**src/rtl/pll_lock_seq_if.sv**
```systemverilog
// Control and status bundle between the PLL lock sequencer and its host.
// The host (master) drives the enable, restart and PFD inputs. The sequencer (slave) returns the loop controls and status.
interface pll_lock_seq_if;
    logic       enable;
    logic       restart;
    logic       up;
    logic       down;
    logic       cp_en;
    logic       cp_gain_hi;
    logic       lf_reset;
    logic       locked;
    logic [2:0] state;
    logic [7:0] relock_cnt;

    modport master (
        output enable, restart, up, down,
        input  cp_en, cp_gain_hi, lf_reset, locked, state, relock_cnt
    );

    modport slave (
        input  enable, restart, up, down,
        output cp_en, cp_gain_hi, lf_reset, locked, state, relock_cnt
    );
endinterface

```
**src/rtl/pll_lock_seq.sv**
```systemverilog
// PLL lock-acquisition sequencer: resets the loop filter, then runs the charge pump at high gain and then at tracking gain.
// Lock is declared after enough quiet PFD windows, and lock losses and acquisition timeouts are counted.
module pll_lock_seq #(
    parameter int WIN_LEN      = 64,
    parameter int RST_CYC      = 16,
    parameter int LOCK_TOL     = 4,
    parameter int UNLOCK_TOL   = 16,
    parameter int ACQ_GOOD     = 2,
    parameter int LOCK_WINS    = 4,
    parameter int TIMEOUT_WINS = 32
) (
    input  logic           refclk,
    input  logic           rst_n,
    pll_lock_seq_if.slave  bus
);

    typedef enum logic [2:0] {
        S_IDLE    = 3'd0,
        S_LF_RST  = 3'd1,
        S_ACQUIRE = 3'd2,
        S_TRACK   = 3'd3,
        S_LOCKED  = 3'd4
    } state_t;

    localparam int WC_W     = (WIN_LEN > 1) ? $clog2(WIN_LEN) : 1;
    localparam int ACT_W    = $clog2(WIN_LEN + 1);
    localparam int GOOD_MAX = (ACQ_GOOD > LOCK_WINS) ? ACQ_GOOD : LOCK_WINS;
    localparam int GC_W     = $clog2(GOOD_MAX + 1);
    localparam int WN_W     = $clog2(TIMEOUT_WINS + 1);
    localparam int RC_W     = (RST_CYC > 1) ? $clog2(RST_CYC) : 1;
    localparam int LOCK_C   = (LOCK_TOL < WIN_LEN) ? LOCK_TOL : WIN_LEN;
    localparam int UNLOCK_C = (UNLOCK_TOL < WIN_LEN) ? UNLOCK_TOL : WIN_LEN;

    localparam logic [WC_W-1:0]  WC_LAST   = WC_W'(WIN_LEN - 1);
    localparam logic [ACT_W-1:0] ACT_MAX   = ACT_W'(WIN_LEN);
    localparam logic [ACT_W-1:0] LOCK_TH   = ACT_W'(LOCK_C);
    localparam logic [ACT_W-1:0] UNLOCK_TH = ACT_W'(UNLOCK_C);
    localparam logic [GC_W-1:0]  ACQ_LAST  = GC_W'(ACQ_GOOD - 1);
    localparam logic [GC_W-1:0]  LOCK_LAST = GC_W'(LOCK_WINS - 1);
    localparam logic [WN_W-1:0]  WIN_LAST  = WN_W'(TIMEOUT_WINS - 1);
    localparam logic [RC_W-1:0]  RC_LAST   = RC_W'(RST_CYC - 1);

    state_t            state_q, state_nx;
    logic [WC_W-1:0]   wc_q;
    logic [ACT_W-1:0]  act_q, act_sum;
    logic [GC_W-1:0]   good_q, good_nx;
    logic [WN_W-1:0]   win_q, win_nx;
    logic [RC_W-1:0]   rc_q;
    logic [7:0]        relock_q;
    logic              relock_inc;
    logic              eval, good_win, bad_win, entry;
    logic              cp_en_q, gain_q, lf_q, locked_q;
    logic              cp_en_nx, gain_nx, lf_nx, locked_nx;

    // Window activity: the evaluation cycle's own activity is folded in before comparing.
    always_comb begin
        act_sum = act_q;
        if ((bus.up | bus.down) && (act_q != ACT_MAX))
            act_sum = act_q + 1'b1;
        eval     = (wc_q == WC_LAST);
        good_win = eval && (act_sum <= LOCK_TH);
        bad_win  = eval && (act_sum > UNLOCK_TH);
    end

    always_comb begin
        state_nx   = state_q;
        good_nx    = good_q;
        win_nx     = win_q;
        relock_inc = 1'b0;
        if (!bus.enable) begin
            state_nx = S_IDLE;
            good_nx  = '0;
            win_nx   = '0;
        end else if (bus.restart) begin
            state_nx = S_LF_RST;
        end else begin
            case (state_q)
                S_IDLE:   state_nx = S_LF_RST;
                S_LF_RST: if (rc_q == RC_LAST) state_nx = S_ACQUIRE;
                S_ACQUIRE: begin
                    if (eval) begin
                        win_nx  = win_q + 1'b1;
                        good_nx = good_win ? good_q + 1'b1 : '0;
                        // Reaching TRACK takes precedence over a timeout on the same window.
                        if (good_win && (good_q == ACQ_LAST)) begin
                            state_nx = S_TRACK;
                        end else if (win_q == WIN_LAST) begin
                            state_nx   = S_LF_RST;
                            relock_inc = 1'b1;
                        end
                    end
                end
                S_TRACK: begin
                    if (eval) begin
                        good_nx = good_win ? good_q + 1'b1 : '0;
                        if (bad_win)
                            state_nx = S_ACQUIRE;
                        else if (good_win && (good_q == LOCK_LAST))
                            state_nx = S_LOCKED;
                    end
                end
                S_LOCKED: begin
                    if (bad_win) begin
                        state_nx   = S_ACQUIRE;
                        relock_inc = 1'b1;
                    end
                end
                default: state_nx = S_IDLE;
            endcase
        end

        // A restart re-enters LF_RST even when already there, so it counts as an entry.
        entry = (state_nx != state_q) || (bus.enable && bus.restart);

        cp_en_nx  = 1'b0;
        gain_nx   = 1'b0;
        lf_nx     = 1'b0;
        locked_nx = 1'b0;
        case (state_nx)
            S_LF_RST:  lf_nx = 1'b1;
            S_ACQUIRE: begin
                cp_en_nx = 1'b1;
                gain_nx  = 1'b1;
            end
            S_TRACK:   cp_en_nx = 1'b1;
            S_LOCKED: begin
                cp_en_nx  = 1'b1;
                locked_nx = 1'b1;
            end
            default: ;
        endcase
    end

    always_ff @(posedge refclk or negedge rst_n) begin
        if (!rst_n) begin
            state_q  <= S_IDLE;
            cp_en_q  <= 1'b0;
            gain_q   <= 1'b0;
            lf_q     <= 1'b0;
            locked_q <= 1'b0;
        end else begin
            state_q  <= state_nx;
            cp_en_q  <= cp_en_nx;
            gain_q   <= gain_nx;
            lf_q     <= lf_nx;
            locked_q <= locked_nx;
        end
    end

    always_ff @(posedge refclk or negedge rst_n) begin
        if (!rst_n) begin
            wc_q   <= '0;
            act_q  <= '0;
            good_q <= '0;
            win_q  <= '0;
            rc_q   <= '0;
        end else if (entry) begin
            wc_q   <= '0;
            act_q  <= '0;
            good_q <= '0;
            win_q  <= '0;
            rc_q   <= '0;
        end else begin
            wc_q   <= eval ? '0 : wc_q + 1'b1;
            act_q  <= eval ? '0 : act_sum;
            good_q <= good_nx;
            win_q  <= win_nx;
            if (state_q == S_LF_RST)
                rc_q <= rc_q + 1'b1;
        end
    end

    always_ff @(posedge refclk or negedge rst_n) begin
        if (!rst_n)
            relock_q <= 8'd0;
        else if (relock_inc && (relock_q != 8'hFF))
            relock_q <= relock_q + 8'd1;
    end

    assign bus.cp_en      = cp_en_q;
    assign bus.cp_gain_hi = gain_q;
    assign bus.lf_reset   = lf_q;
    assign bus.locked     = locked_q;
    assign bus.state      = state_q;
    assign bus.relock_cnt = relock_q;

endmodule

```
**src/flat_wrapper.sv**
```systemverilog
// flat-port wrapper written by rule: the top's interface ports become plain ports
module pll_lock_seq_flat 
#(
    parameter int WIN_LEN      = 64,
    parameter int RST_CYC      = 16,
    parameter int LOCK_TOL     = 4,
    parameter int UNLOCK_TOL   = 16,
    parameter int ACQ_GOOD     = 2,
    parameter int LOCK_WINS    = 4,
    parameter int TIMEOUT_WINS = 32
)
  (refclk, rst_n, bus_enable, bus_restart, bus_up, bus_down, bus_cp_en, bus_cp_gain_hi, bus_lf_reset, bus_locked, bus_state, bus_relock_cnt);
  pll_lock_seq_if bus_i ();
  input  logic refclk;
  input  logic rst_n;
  input wire logic [$bits(bus_i.enable)-1:0] bus_enable;
  input wire logic [$bits(bus_i.restart)-1:0] bus_restart;
  input wire logic [$bits(bus_i.up)-1:0] bus_up;
  input wire logic [$bits(bus_i.down)-1:0] bus_down;
  output wire logic [$bits(bus_i.cp_en)-1:0] bus_cp_en;
  output wire logic [$bits(bus_i.cp_gain_hi)-1:0] bus_cp_gain_hi;
  output wire logic [$bits(bus_i.lf_reset)-1:0] bus_lf_reset;
  output wire logic [$bits(bus_i.locked)-1:0] bus_locked;
  output wire logic [$bits(bus_i.state)-1:0] bus_state;
  output wire logic [$bits(bus_i.relock_cnt)-1:0] bus_relock_cnt;
  assign bus_i.enable = bus_enable;
  assign bus_i.restart = bus_restart;
  assign bus_i.up = bus_up;
  assign bus_i.down = bus_down;
  assign bus_cp_en = bus_i.cp_en;
  assign bus_cp_gain_hi = bus_i.cp_gain_hi;
  assign bus_lf_reset = bus_i.lf_reset;
  assign bus_locked = bus_i.locked;
  assign bus_state = bus_i.state;
  assign bus_relock_cnt = bus_i.relock_cnt;
  pll_lock_seq #(.WIN_LEN(WIN_LEN), .RST_CYC(RST_CYC), .LOCK_TOL(LOCK_TOL), .UNLOCK_TOL(UNLOCK_TOL), .ACQ_GOOD(ACQ_GOOD), .LOCK_WINS(LOCK_WINS), .TIMEOUT_WINS(TIMEOUT_WINS)) u_core (.refclk(refclk), .rst_n(rst_n), .bus(bus_i));
endmodule
```
**config.mk**
```make
export PLATFORM = ihp-sg13g2
export DESIGN_NAME = pll_lock_seq_flat
export DESIGN_NICKNAME = d
export VERILOG_FILES = /design/src/rtl/pll_lock_seq_if.sv /design/src/rtl/pll_lock_seq.sv /design/src/flat_wrapper.sv
export SDC_FILE = /design/constraint.sdc
export NUM_CORES = 1
export LEC_CHECK = 0
export ABC_AREA = 1
export BUFFER_PORTS_ARGS = -buffer_cell sg13g2_buf_4
export CAP_MARGIN = 30
export CELL_PAD_IN_SITES_DETAIL_PLACEMENT = 1
export CELL_PAD_IN_SITES_GLOBAL_PLACEMENT = 2
export CORE_UTILIZATION = 30
export DETAILED_ROUTE_END_ITERATION = 8
export PLACE_DENSITY_LB_ADDON = 0.1
export SLEW_MARGIN = 20
export SYNTH_ARGS = -nofsm -noshare
export SYNTH_HDL_FRONTEND = slang
export SYNTH_SLANG_ARGS = --single-unit
```
**constraint.sdc**
```tcl
create_clock -name refclk -period 2.3 [get_ports refclk]
set_input_delay 0 -clock refclk [delete_from_list [all_inputs] [get_ports refclk]]
set_output_delay 0 -clock refclk [all_outputs]
set_load 0.005 [all_outputs]
```
==> out/metrics.cfg, run 1 <==
[power]
sw_frac_of_total_pct=15.6
peakVddDrop_mv=2.52
power_leakage_uw=0.484
sequentialPowerShare_pct=72.0
power.switching_uw=207
clkPwrFrac_pct=22.4
internal_power_uw=1120
p_per_area_nw_per_um2=303
pwr-share-comb_pct=5.6

[global_routing]
grt_max_degree=9
grt_pass1_wl_mm=11.1
grt_antenna_before_repair=0
grt_pass1_vias=1899
track_usage_pct=4.54
overflow=0

[placed_design]
place_inst=286
hpwl_mm=5.18
io_buffers=20
place_congestion=0.465
placed_area_um2=4170
pre_cts_slack_ns=0.178

[clocking]
cts.clk_slew.worst_paths_ns=0.04
cts_buffers=9
clock_latency_ns=0.23
cts.path.max_buffers=2
cts_tree=built
root_buffer=buf_4
cts.sinks=40
h-tree-depth=3

[timing]
period_minus_slack_ns=2.06
tightestPinTransition_ns=0.285
report.final.slew_viol_count=0
setup_viol=0
max_freq_mhz=486
max_slew_margin_pct=88.6
drv_fanout=0
setup_ws_ns=0.242
final_hold_viol_count=0
fin_crit_sh_pct=89.5
finClkSkew_ns=0.00572

[finish]
final_core_util_pct=35.7
drive_gt1_share_pct=19.7
final-instance-count-excl-fill=305
diodes=0
nets=313
syn2layout_area_growth_pct=15.0
finish.instance_area_um2=4400

[critical_path]
end_kind=register
arrival_ns=2.17
regToRegSetupSlack_ns=0.24
r2r_cells=18
required_ns=2.41
r2r_end=u_core.good_q[1]
crit_type=reg -> reg
r2r_start=u_core.act_q[1]
critPathMaxFanout=5
startpoint_type=register

[floorplan]
io_pins=21
core_um2=12300
start_util_pct=31.1
chipHeight_um=148
die_w_um=148
dieArea_um2=21900
rows=29
taps=0

[route]
dr.first_iter.drc_count=56
vias=1683
post-route-drc-count=0
drt-total-wl_mm=6.64
wl_per_cell_um=21.8
drt-vias-per-instance=5.52
ant_nets=0
firstDrtPassIters=4

[logic_synthesis]
synth_area_um2=3820
synth_warnings=1
ys_top_cells_by_area=dfrbpq_1 (51%), nor2_1 (9.3%), nand2_1 (8.3%)
synth_nets=265
synthTopCellsByCount=nor2_1 (49), nand2_1 (44), dfrbpq_1 (40)
ys.flop_type=dfrbpq_1
synth_top_cell_by_area=dfrbpq_1
synth_top_area_share_pct=51.2
synth_seq_cells=40
ys_seq_area_share_pct=51.2
ys_types=22
yosysMostFrequentCell=nor2_1
synth_cells=259
syn_avg_cell_area_um2=14.8

[hold_path]
hp-class=in -> reg
whs_endpoint=u_core.bus.cp_gain_hi
hold_depth=4
min_from=bus_restart

[job]
drv_cap=0

[outcome]
status=complete, no violations

metrics by stage:
step / power [uW] / hold WS (ns) / TNS, ns
2_1_floorplan: 1010 / 0.0945 / 0
3_3_place_gp: 1040 / 0.184 / 0
3_5_place_dp: 1040 / 0.179 / 0
4_1_cts: 1340 / 0.0385 / 0
5_1_grt: 1390 / 0.0429 / -0.0231
6_report: 1330 / 0.0539 / 0
final cells by class:
cell class                      count  area [um^2]
Inverter                           33          207
Fill cell                         900         7910
Sequential cell                    40         1960
Timing Repair Buffer               38          448
Clock buffer                        9          131
Multi-Input combinational cell    185         1650
state kept, by name, indices dropped and copies added, names as in the netlist:
| register | flops |
|---|---|
| u_core.act_q | 7 |
| u_core.bus.cp_en | 1 |
| u_core.bus.state | 2 |
| u_core.bus.cp_gain_hi | 1 |
| u_core.win_q | 6 |
| u_core.bus.locked | 1 |
| u_core.rc_q | 4 |
| u_core.bus.lf_reset | 1 |
| u_core.good_q | 3 |
| u_core.wc_q | 6 |
| u_core.bus.relock_cnt | 8 |
power groups by stage:
stage          combinational, uW  clock [uW]  sequential [uW]
2_1_floorplan               40.6           0              967
3_3_place_gp                71.2           0              968
3_5_place_dp                70.7           0              969
4_1_cts                     73.3         313              957
5_1_grt                     86.9         344              957
6_report                    75.0         298              958
placed cells by master, fill, tap and decap left out, types with 4 or more instances in the layout:
master,Yosys,routed
nor2_1,49,49
a21oi_1,5,5
nand2_1,44,44
inv_1,26,26
nor3_1,17,17
buf_1,1,14
xnor2_1,8,8
dfrbpq_1,40,39
nor2b_1,6,6
nand3_1,15,15
buf_4,0,30
xor2_1,7,7
inv_4,4,4
nand2_2,15,15
routing by layer:
| layer | share of wire, % | vias up | global-route usage [%] | wire length, um |
|---|---|---|---|---|
| Metal1 | - | 928 | - | - |
| Metal2 | 54 | 747 | 11.2 | 3560 |
| Metal3 | 46 | 8 | 7.43 | 3020 |
| Metal4 | 0.74 | 0 | 0 | 49 |
| Metal5 | 0 | - | 0 | 0 |
logic make-up (layout without fill, tap and decap cells):
logic type / after synthesis / in the layout / share of synthesized area, %
simple gates: 162 / 162 / 35.6
buf+inv: 34 / 80 / 5.60
xor+xnor: 15 / 15 / 5.69
compound gates: 8 / 8 / 1.90
flops: 40 / 40 / 51.2
critical path, cell delays in order (launching register included):
cell,delay [ns]
dfrbpq_1,0.21
inv_2,0.05
nor3_2,0.13
nand3_1,0.13
buf_1,0.10
xnor2_1,0.13
nand3_1,0.13
nor2_2,0.14
nand2_2,0.07
nand2_1,0.04
nand2_1,0.06
nand3_1,0.09
nand2_2,0.08
nand2_2,0.04
nand2_2,0.06
nor3_2,0.19
buf_1,0.12
nand4_1,0.10
nand2_1,0.05
timing repair:
action	4_1_cts	5_1_grt
setup endpoints to repair	0	19
gates resized for setup	0	1
hold buffers	2	0
endpoints found under the hold margin	6	0
setup buffers	0	8
worst max-delay path by stage:
stage | slack, ns | to | from | depth (start not counted)
after floorplan | 0.49 | u_core.good_q[0] | u_core.act_q[0] | 18
after global placement | 0.19 | u_core.good_q[2] | u_core.act_q[0] | 20
after detailed placement | 0.18 | u_core.good_q[0] | u_core.act_q[0] | 20
after CTS | 0.16 | u_core.good_q[2] | u_core.act_q[0] | 20
after global routing | -0.01 | u_core.good_q[2] | u_core.act_q[1] | 18
final | 0.24 | u_core.good_q[1] | u_core.act_q[1] | 18
Power figures use the tool's default switching activity.
==> run 2: changes to the inputs <==
Settings changed: SETUP_SLACK_MARGIN set to 0.5.
==> out/metrics.cfg, run 2 (synthesis results as in run 1) <==
[finish]
final_common_cell=buf_1  ; was nor2_1
regArea_um2=1970  ; was 1960 um^2
finish.instance_area_um2=4890  ; was 4400 um^2
fill_cells=896  ; was 900
largest_reg_flops=8  ; unchanged
syn2layout_area_growth_pct=27.9  ; was 15.0%
diodes=0  ; unchanged
multiInputGateArea_um2=1810  ; was 1650 um^2
nets=339  ; was 313
final_cell_mix=buf_1 (40), dfrbpq_1 (37), nor2_1 (36)  ; was nor2_1 (49), nand2_1 (44), dfrbpq_1 (39)
drive_gt1_share_pct=31.4  ; was 19.7%

[clocking]
clock_latency_ns=0.23  ; about the same
cts.clk_slew.worst_paths_ns=0.04  ; about the same
h-tree-depth=3  ; unchanged
cts.path.max_buffers=2  ; unchanged
cts_buffers=9  ; unchanged
root_buffer=buf_4  ; unchanged
cts_tree=built  ; unchanged
cts.sinks=40  ; unchanged

[critical_path]
critical-path-slowest-cell=dfrbpq_1  ; unchanged
startpoint_type=register  ; unchanged
worst_path_largest_cell_delay_ns=0.21  ; about the same
crit_type=reg -> reg  ; unchanged
critPathMaxFanout=7  ; was 5
r2r_cells=24  ; was 18
crit_top_cell=nand2_2  ; unchanged
arrival_ns=2.08  ; was 2.17 ns
regToRegSetupSlack_ns=0.33  ; was 0.24 ns
path_cells=nand2_2, inv_4, nand2_2, inv_4, nand2_2, nor2b_2, nand2_2, inv_2, and2_1, nand3_1, nor2_2, nand2_2, nand2_2, nand2_2, nand3_1, nand2_2, nand2_2, nand2_2, nor3_2, buf_8, inv_8, buf_1, buf_8, nor2_2  ; was inv_2, nor3_2, nand3_1, buf_1, xnor2_1, nand3_1, nor2_2, nand2_2, nand2_1, nand2_1, nand3_1, nand2_2, nand2_2, nand2_2, nor3_2, buf_1, nand4_1, nand2_1
end_kind=register  ; unchanged
required_ns=2.41  ; about the same

[timing]
setup_viol=0  ; unchanged
fin_crit_sh_pct=85.6  ; was 89.5%
period_minus_slack_ns=1.97  ; was 2.06 ns
fin_setup_tns_ns=0  ; unchanged
final_hold_viol_count=0  ; unchanged
finClkSkew_ns=0.00530  ; was 0.00572 ns
rsz0062_at_grt=yes
report.final.slew_viol_count=0  ; unchanged
drv_fanout=0  ; unchanged
tightestPinTransition_ns=0.308  ; was 0.285 ns
max_freq_mhz=508  ; was 486 MHz
max_slew_margin_pct=87.7  ; was 88.6%

[floorplan]
start_util_pct=31.1  ; unchanged
chipHeight_um=148  ; unchanged
taps=0  ; unchanged
die_w_um=148  ; unchanged
rows=29  ; unchanged
dieArea_um2=21900  ; unchanged
io_pins=21  ; unchanged
core_um2=12300  ; unchanged

[global_routing]
overflow=0  ; unchanged
grt_pass1_vias=2031  ; was 1899
grt_max_degree=9  ; unchanged
grt_antenna_before_repair=0  ; unchanged
track_usage_pct=4.86  ; was 4.54%
grt_pass1_wl_mm=12.0  ; was 11.1 mm

[placed_design]
hpwl_mm=5.14  ; was 5.18 mm
placed_area_um2=4190  ; was 4170 um^2
place_congestion=0.465  ; about the same
io_buffers=20  ; unchanged

[power]
p_per_area_nw_per_um2=286  ; was 303 nW/um^2
clkPwrFrac_pct=24.2  ; was 22.4%
pwr-share-comb_pct=7.3  ; was 5.6%
power.switching_uw=226  ; was 207 uW
internal_power_uw=1170  ; was 1120 uW
sw_frac_of_total_pct=16.2  ; was 15.6%
peakVddDrop_mv=3.21  ; was 2.52 mV
power_leakage_uw=0.455  ; was 0.484 uW
sequentialPowerShare_pct=68.4  ; was 72.0%

[job]
drv_cap=0  ; unchanged

[route]
drt-vias-per-instance=5.28  ; was 5.52
dr.first_iter.drc_count=67  ; was 56
drt-total-wl_mm=7.17  ; was 6.64 mm
post-route-drc-count=0  ; unchanged
ant_nets=0  ; unchanged
firstDrtPassIters=4  ; unchanged
wl_per_cell_um=21.2  ; was 21.8 um
vias=1783  ; was 1683

[hold_path]
hp-class=in -> reg  ; unchanged
hold_depth=5  ; was 4

[outcome]
status=complete, no violations  ; unchanged

run 2: routing by layer:
| layer | wire [um] | share of wire, % | GRT usage [%] | vias up |
|---|---|---|---|---|
| Metal5 | 0 | 0 | 0 | - |
| Metal4 | 49 | 0.68 | 0 | 0 |
| Metal1 | - | - | - | 994 |
| Metal2 | 4100 | 57 | 11.9 | 778 |
| Metal3 | 3010 | 42 | 7.96 | 11 |
run 2: timing repair:
item	4_1_cts	5_1_grt
endpoints found under the hold margin	2	0
hold buffers	1	0
endpoints found under the setup margin	32	37
resized for setup	18	33
pin swaps	11	13
setup buffers	19	14
run 2: final timing paths:
check,from,endpoint
max in group asynchronous,rst_n,u_core.act_q[3]
hold / removal,bus_enable,u_core.bus.state[0]
setup / recovery,u_core.wc_q[0],u_core.win_q[3]
min in group asynchronous,rst_n,u_core.bus.relock_cnt[2]
hold reg to reg,u_core.bus.relock_cnt[4],u_core.bus.relock_cnt[4]
setup reg to reg,u_core.wc_q[0],u_core.win_q[3]
run 2: final cells by class:
| type | instances | area share, % |
|---|---|---|
| sequential | 40 | 40.2 |
| clock buffer | 16 | 3.71 |
| multi-input combinational | 185 | 37.1 |
| inverter | 33 | 4.56 |
| timing repair buffer | 64 | 14.5 |
run 2: worst max-delay path: cells and delay by family (launching register included):
| family | cells | cell delay (ns) |
|---|---|---|
| and+or+nand+nor | 17 | 1.25 |
| buffers and inverters | 7 | 0.41 |
| DFF | 1 | 0.21 |
run 2: metrics by stage:
step | setup WS [ns] | instances | total power, uW | hold WS [ns] | util [%]
floorplan | 0.506 | 259 | 1010 | 0.0945 | -
global placement | 0.172 | 288 | 1040 | 0.180 | 34.0
detailed placement | 0.155 | 288 | 1040 | 0.180 | 34.0
CTS | 0.378 | 324 | 1400 | 0.000114 | 37.6
global route | 0.121 | 338 | 1460 | 0.0711 | 39.7
finish | 0.331 | 338 | 1400 | 0.0739 | 39.7
run 2: power groups by stage:
| stage | clock (uW) | combinational (uW) | sequential [uW] |
|---|---|---|---|
| 3_3_place_gp | 0 | 71.6 | 969 |
| 3_5_place_dp | 0 | 71.6 | 969 |
| 6_report | 339 | 103 | 957 |
| 2_1_floorplan | 0 | 40.6 | 968 |
| 4_1_cts | 353 | 89.4 | 956 |
| 5_1_grt | 388 | 115 | 956 |
==> run 3: changes to the inputs <==
Settings changed: RECOVER_POWER set to 100.
==> out/metrics.cfg, run 3 (synthesis results as in run 1) <==
[timing]
setup_viol=0  ; unchanged
max_slew_margin_pct=87.7  ; about the same
finClkSkew_ns=0.00531  ; was 0.00530 ns
tightestPinTransition_ns=0.308  ; about the same
drv_fanout=0  ; unchanged
setup_ws_ns=0.282  ; was 0.331 ns
period_minus_slack_ns=2.02  ; was 1.97 ns
fin_setup_tns_ns=0  ; unchanged
final_hold_viol_count=0  ; unchanged
fin_crit_sh_pct=87.7  ; was 85.6%
max_freq_mhz=496  ; was 508 MHz
report.final.slew_viol_count=0  ; unchanged
rsz0062_at_grt=yes  ; unchanged

[floorplan]
start_util_pct=31.1  ; unchanged
dieArea_um2=21900  ; unchanged
taps=0  ; unchanged
die_w_um=148  ; unchanged
chipHeight_um=148  ; unchanged
core_um2=12300  ; unchanged
io_pins=21  ; unchanged
rows=29  ; unchanged

[critical_path]
critPathMaxFanout=7  ; unchanged
startpoint_type=register  ; unchanged
arrival_ns=2.13  ; was 2.08 ns
crit_type=reg -> reg  ; unchanged
required_ns=2.41  ; about the same
end_kind=register  ; unchanged

[global_routing]
grt_max_degree=9  ; unchanged
track_usage_pct=4.86  ; unchanged
grt_pass1_wl_mm=12.0  ; unchanged
grt_pass1_vias=2031  ; unchanged
overflow=0  ; unchanged
grt_antenna_before_repair=0  ; unchanged

[route]
route.metal4.wl_um=16  ; was 49 um
post-route-drc-count=0  ; unchanged
dr_wl_metal3_mm=3.05  ; was 3.01 mm
wl_metal2_mm=4.13  ; was 4.10 mm
drt-total-wl_mm=7.20  ; was 7.17 mm
dr.first_iter.drc_count=67  ; unchanged
firstDrtPassIters=4  ; unchanged
drt-vias-per-instance=5.29  ; was 5.28
ant_nets=0  ; unchanged
vias=1788  ; was 1783
wl_per_cell_um=21.3  ; was 21.2 um

[clocking]
cts.sinks=40  ; unchanged
clock_latency_ns=0.23  ; about the same
h-tree-depth=3  ; unchanged
cts.path.max_buffers=2  ; unchanged
cts_tree=built  ; unchanged
root_buffer=buf_4  ; unchanged
cts.clk_slew.worst_paths_ns=0.04  ; about the same
cts_buffers=9  ; unchanged

[finish]
syn2layout_area_growth_pct=25.8  ; was 27.9%
regArea_um2=1970  ; unchanged
largest_reg_flops=8  ; unchanged
nets=339  ; unchanged
final_cell_mix=buf_1 (44), nor2_1 (39), dfrbpq_1 (37)  ; was buf_1 (40), dfrbpq_1 (37), nor2_1 (36)
final_common_cell=buf_1  ; unchanged
drive_gt1_share_pct=22.5  ; was 31.4%
fill_cells=905  ; was 896
diodes=0  ; unchanged
multiInputGateArea_um2=1760  ; was 1810 um^2

[power]
power_leakage_uw=0.456  ; was 0.455 uW
peakVddDrop_mv=1.98  ; was 3.21 mV
p_per_area_nw_per_um2=290  ; was 286 nW/um^2

[placed_design]
hpwl_mm=5.14  ; unchanged
io_buffers=20  ; unchanged
place_congestion=0.465  ; unchanged
pre_cts_slack_ns=0.155  ; unchanged

[hold_path]
hp-class=in -> reg  ; unchanged

[job]
drv_cap=0  ; unchanged

[outcome]
status=complete, no violations  ; unchanged

[run 3: changes by cell type in the layout (fill, tap and decap cells not counted), sizes merged]
cell,before,now
buf,79,64
dlygate4sd2,0,15
[run 3: power by group]
group	switching, uW	internal, uW
clock network	161	178
registers	7.02	950
logic	56.5	42.6
[run 3: worst paths after layout]
path | from | endpoint | slack [ns] | depth (start not counted)
min | bus_enable | u_core.bus.state[0] | 0.07 | 5
max reg2reg | u_core.act_q[1] | u_core.win_q[3] | 0.28 | 21
max | u_core.act_q[1] | u_core.win_q[3] | 0.28 | 21
min reg2reg | u_core.bus.relock_cnt[4] | u_core.bus.relock_cnt[4] | 0.28 | 1
min in group asynchronous | rst_n | u_core.bus.relock_cnt[2] | 0.39 | 2
max in group asynchronous | rst_n | u_core.act_q[3] | 1.15 | 5
[run 3: critical path, cell delays in order, from the launching register on]
cell and delay, ns:
dfrbpq_2 0.20, inv_4 0.03, nor3_2 0.12, nand3_1 0.15, nor2_1 0.12, nand2_1 0.11
xor2_1 0.11, nand2_1 0.08, nor2_2 0.11, nand2_2 0.08, nand2_2 0.04, nand2_2 0.05
nand3_1 0.09, nand2_2 0.07, nand2_2 0.04, nand2_2 0.07, nor3_2 0.11, buf_8 0.11
inv_8 0.03, buf_1 0.08, buf_8 0.07, nor2_2 0.04
[run 3: timing repair]
item                                    CTS  global route
setup buffers                            19            14
hold buffers                              1             0
hold endpoints to repair                  2             0
gates resized for setup                  18            33
endpoints found under the setup margin   32            37
pin swaps                                11            13
[run 3: stage by stage]
stage / hold WS, ns / cell area, um^2 / instances / utilization (%) / total power, uW
4_1_cts: 0.000114 / 4630 / 324 / 37.6 / 1400
3_5_place_dp: 0.180 / 4190 / 288 / 34.0 / 1040
6_report: 0.0744 / 4810 / 338 / 39.1 / 1400
5_1_grt: 0.0711 / 4810 / 338 / 39.1 / 1460
2_1_floorplan: 0.0945 / 3830 / 259 / - / 1010
3_3_place_gp: 0.180 / 4190 / 288 / 34.0 / 1040
[run 3: per-layer routing]
layer / vias to the layer above / share of wire (%) / track usage, %
Metal1: 995 / - / -
Metal2: 785 / 57 / 11.9
Metal3: 8 / 42 / 7.96
Metal4: 0 / 0.22 / 0
Metal5: - / 0 / 0
[run 3: layout make-up]
cell class                      count  area share (%)
Timing Repair Buffer               64            14.2
Clock buffer                       16            3.77
Multi-Input combinational cell    185            36.6
Sequential cell                    40            40.8
Inverter                           33            4.60
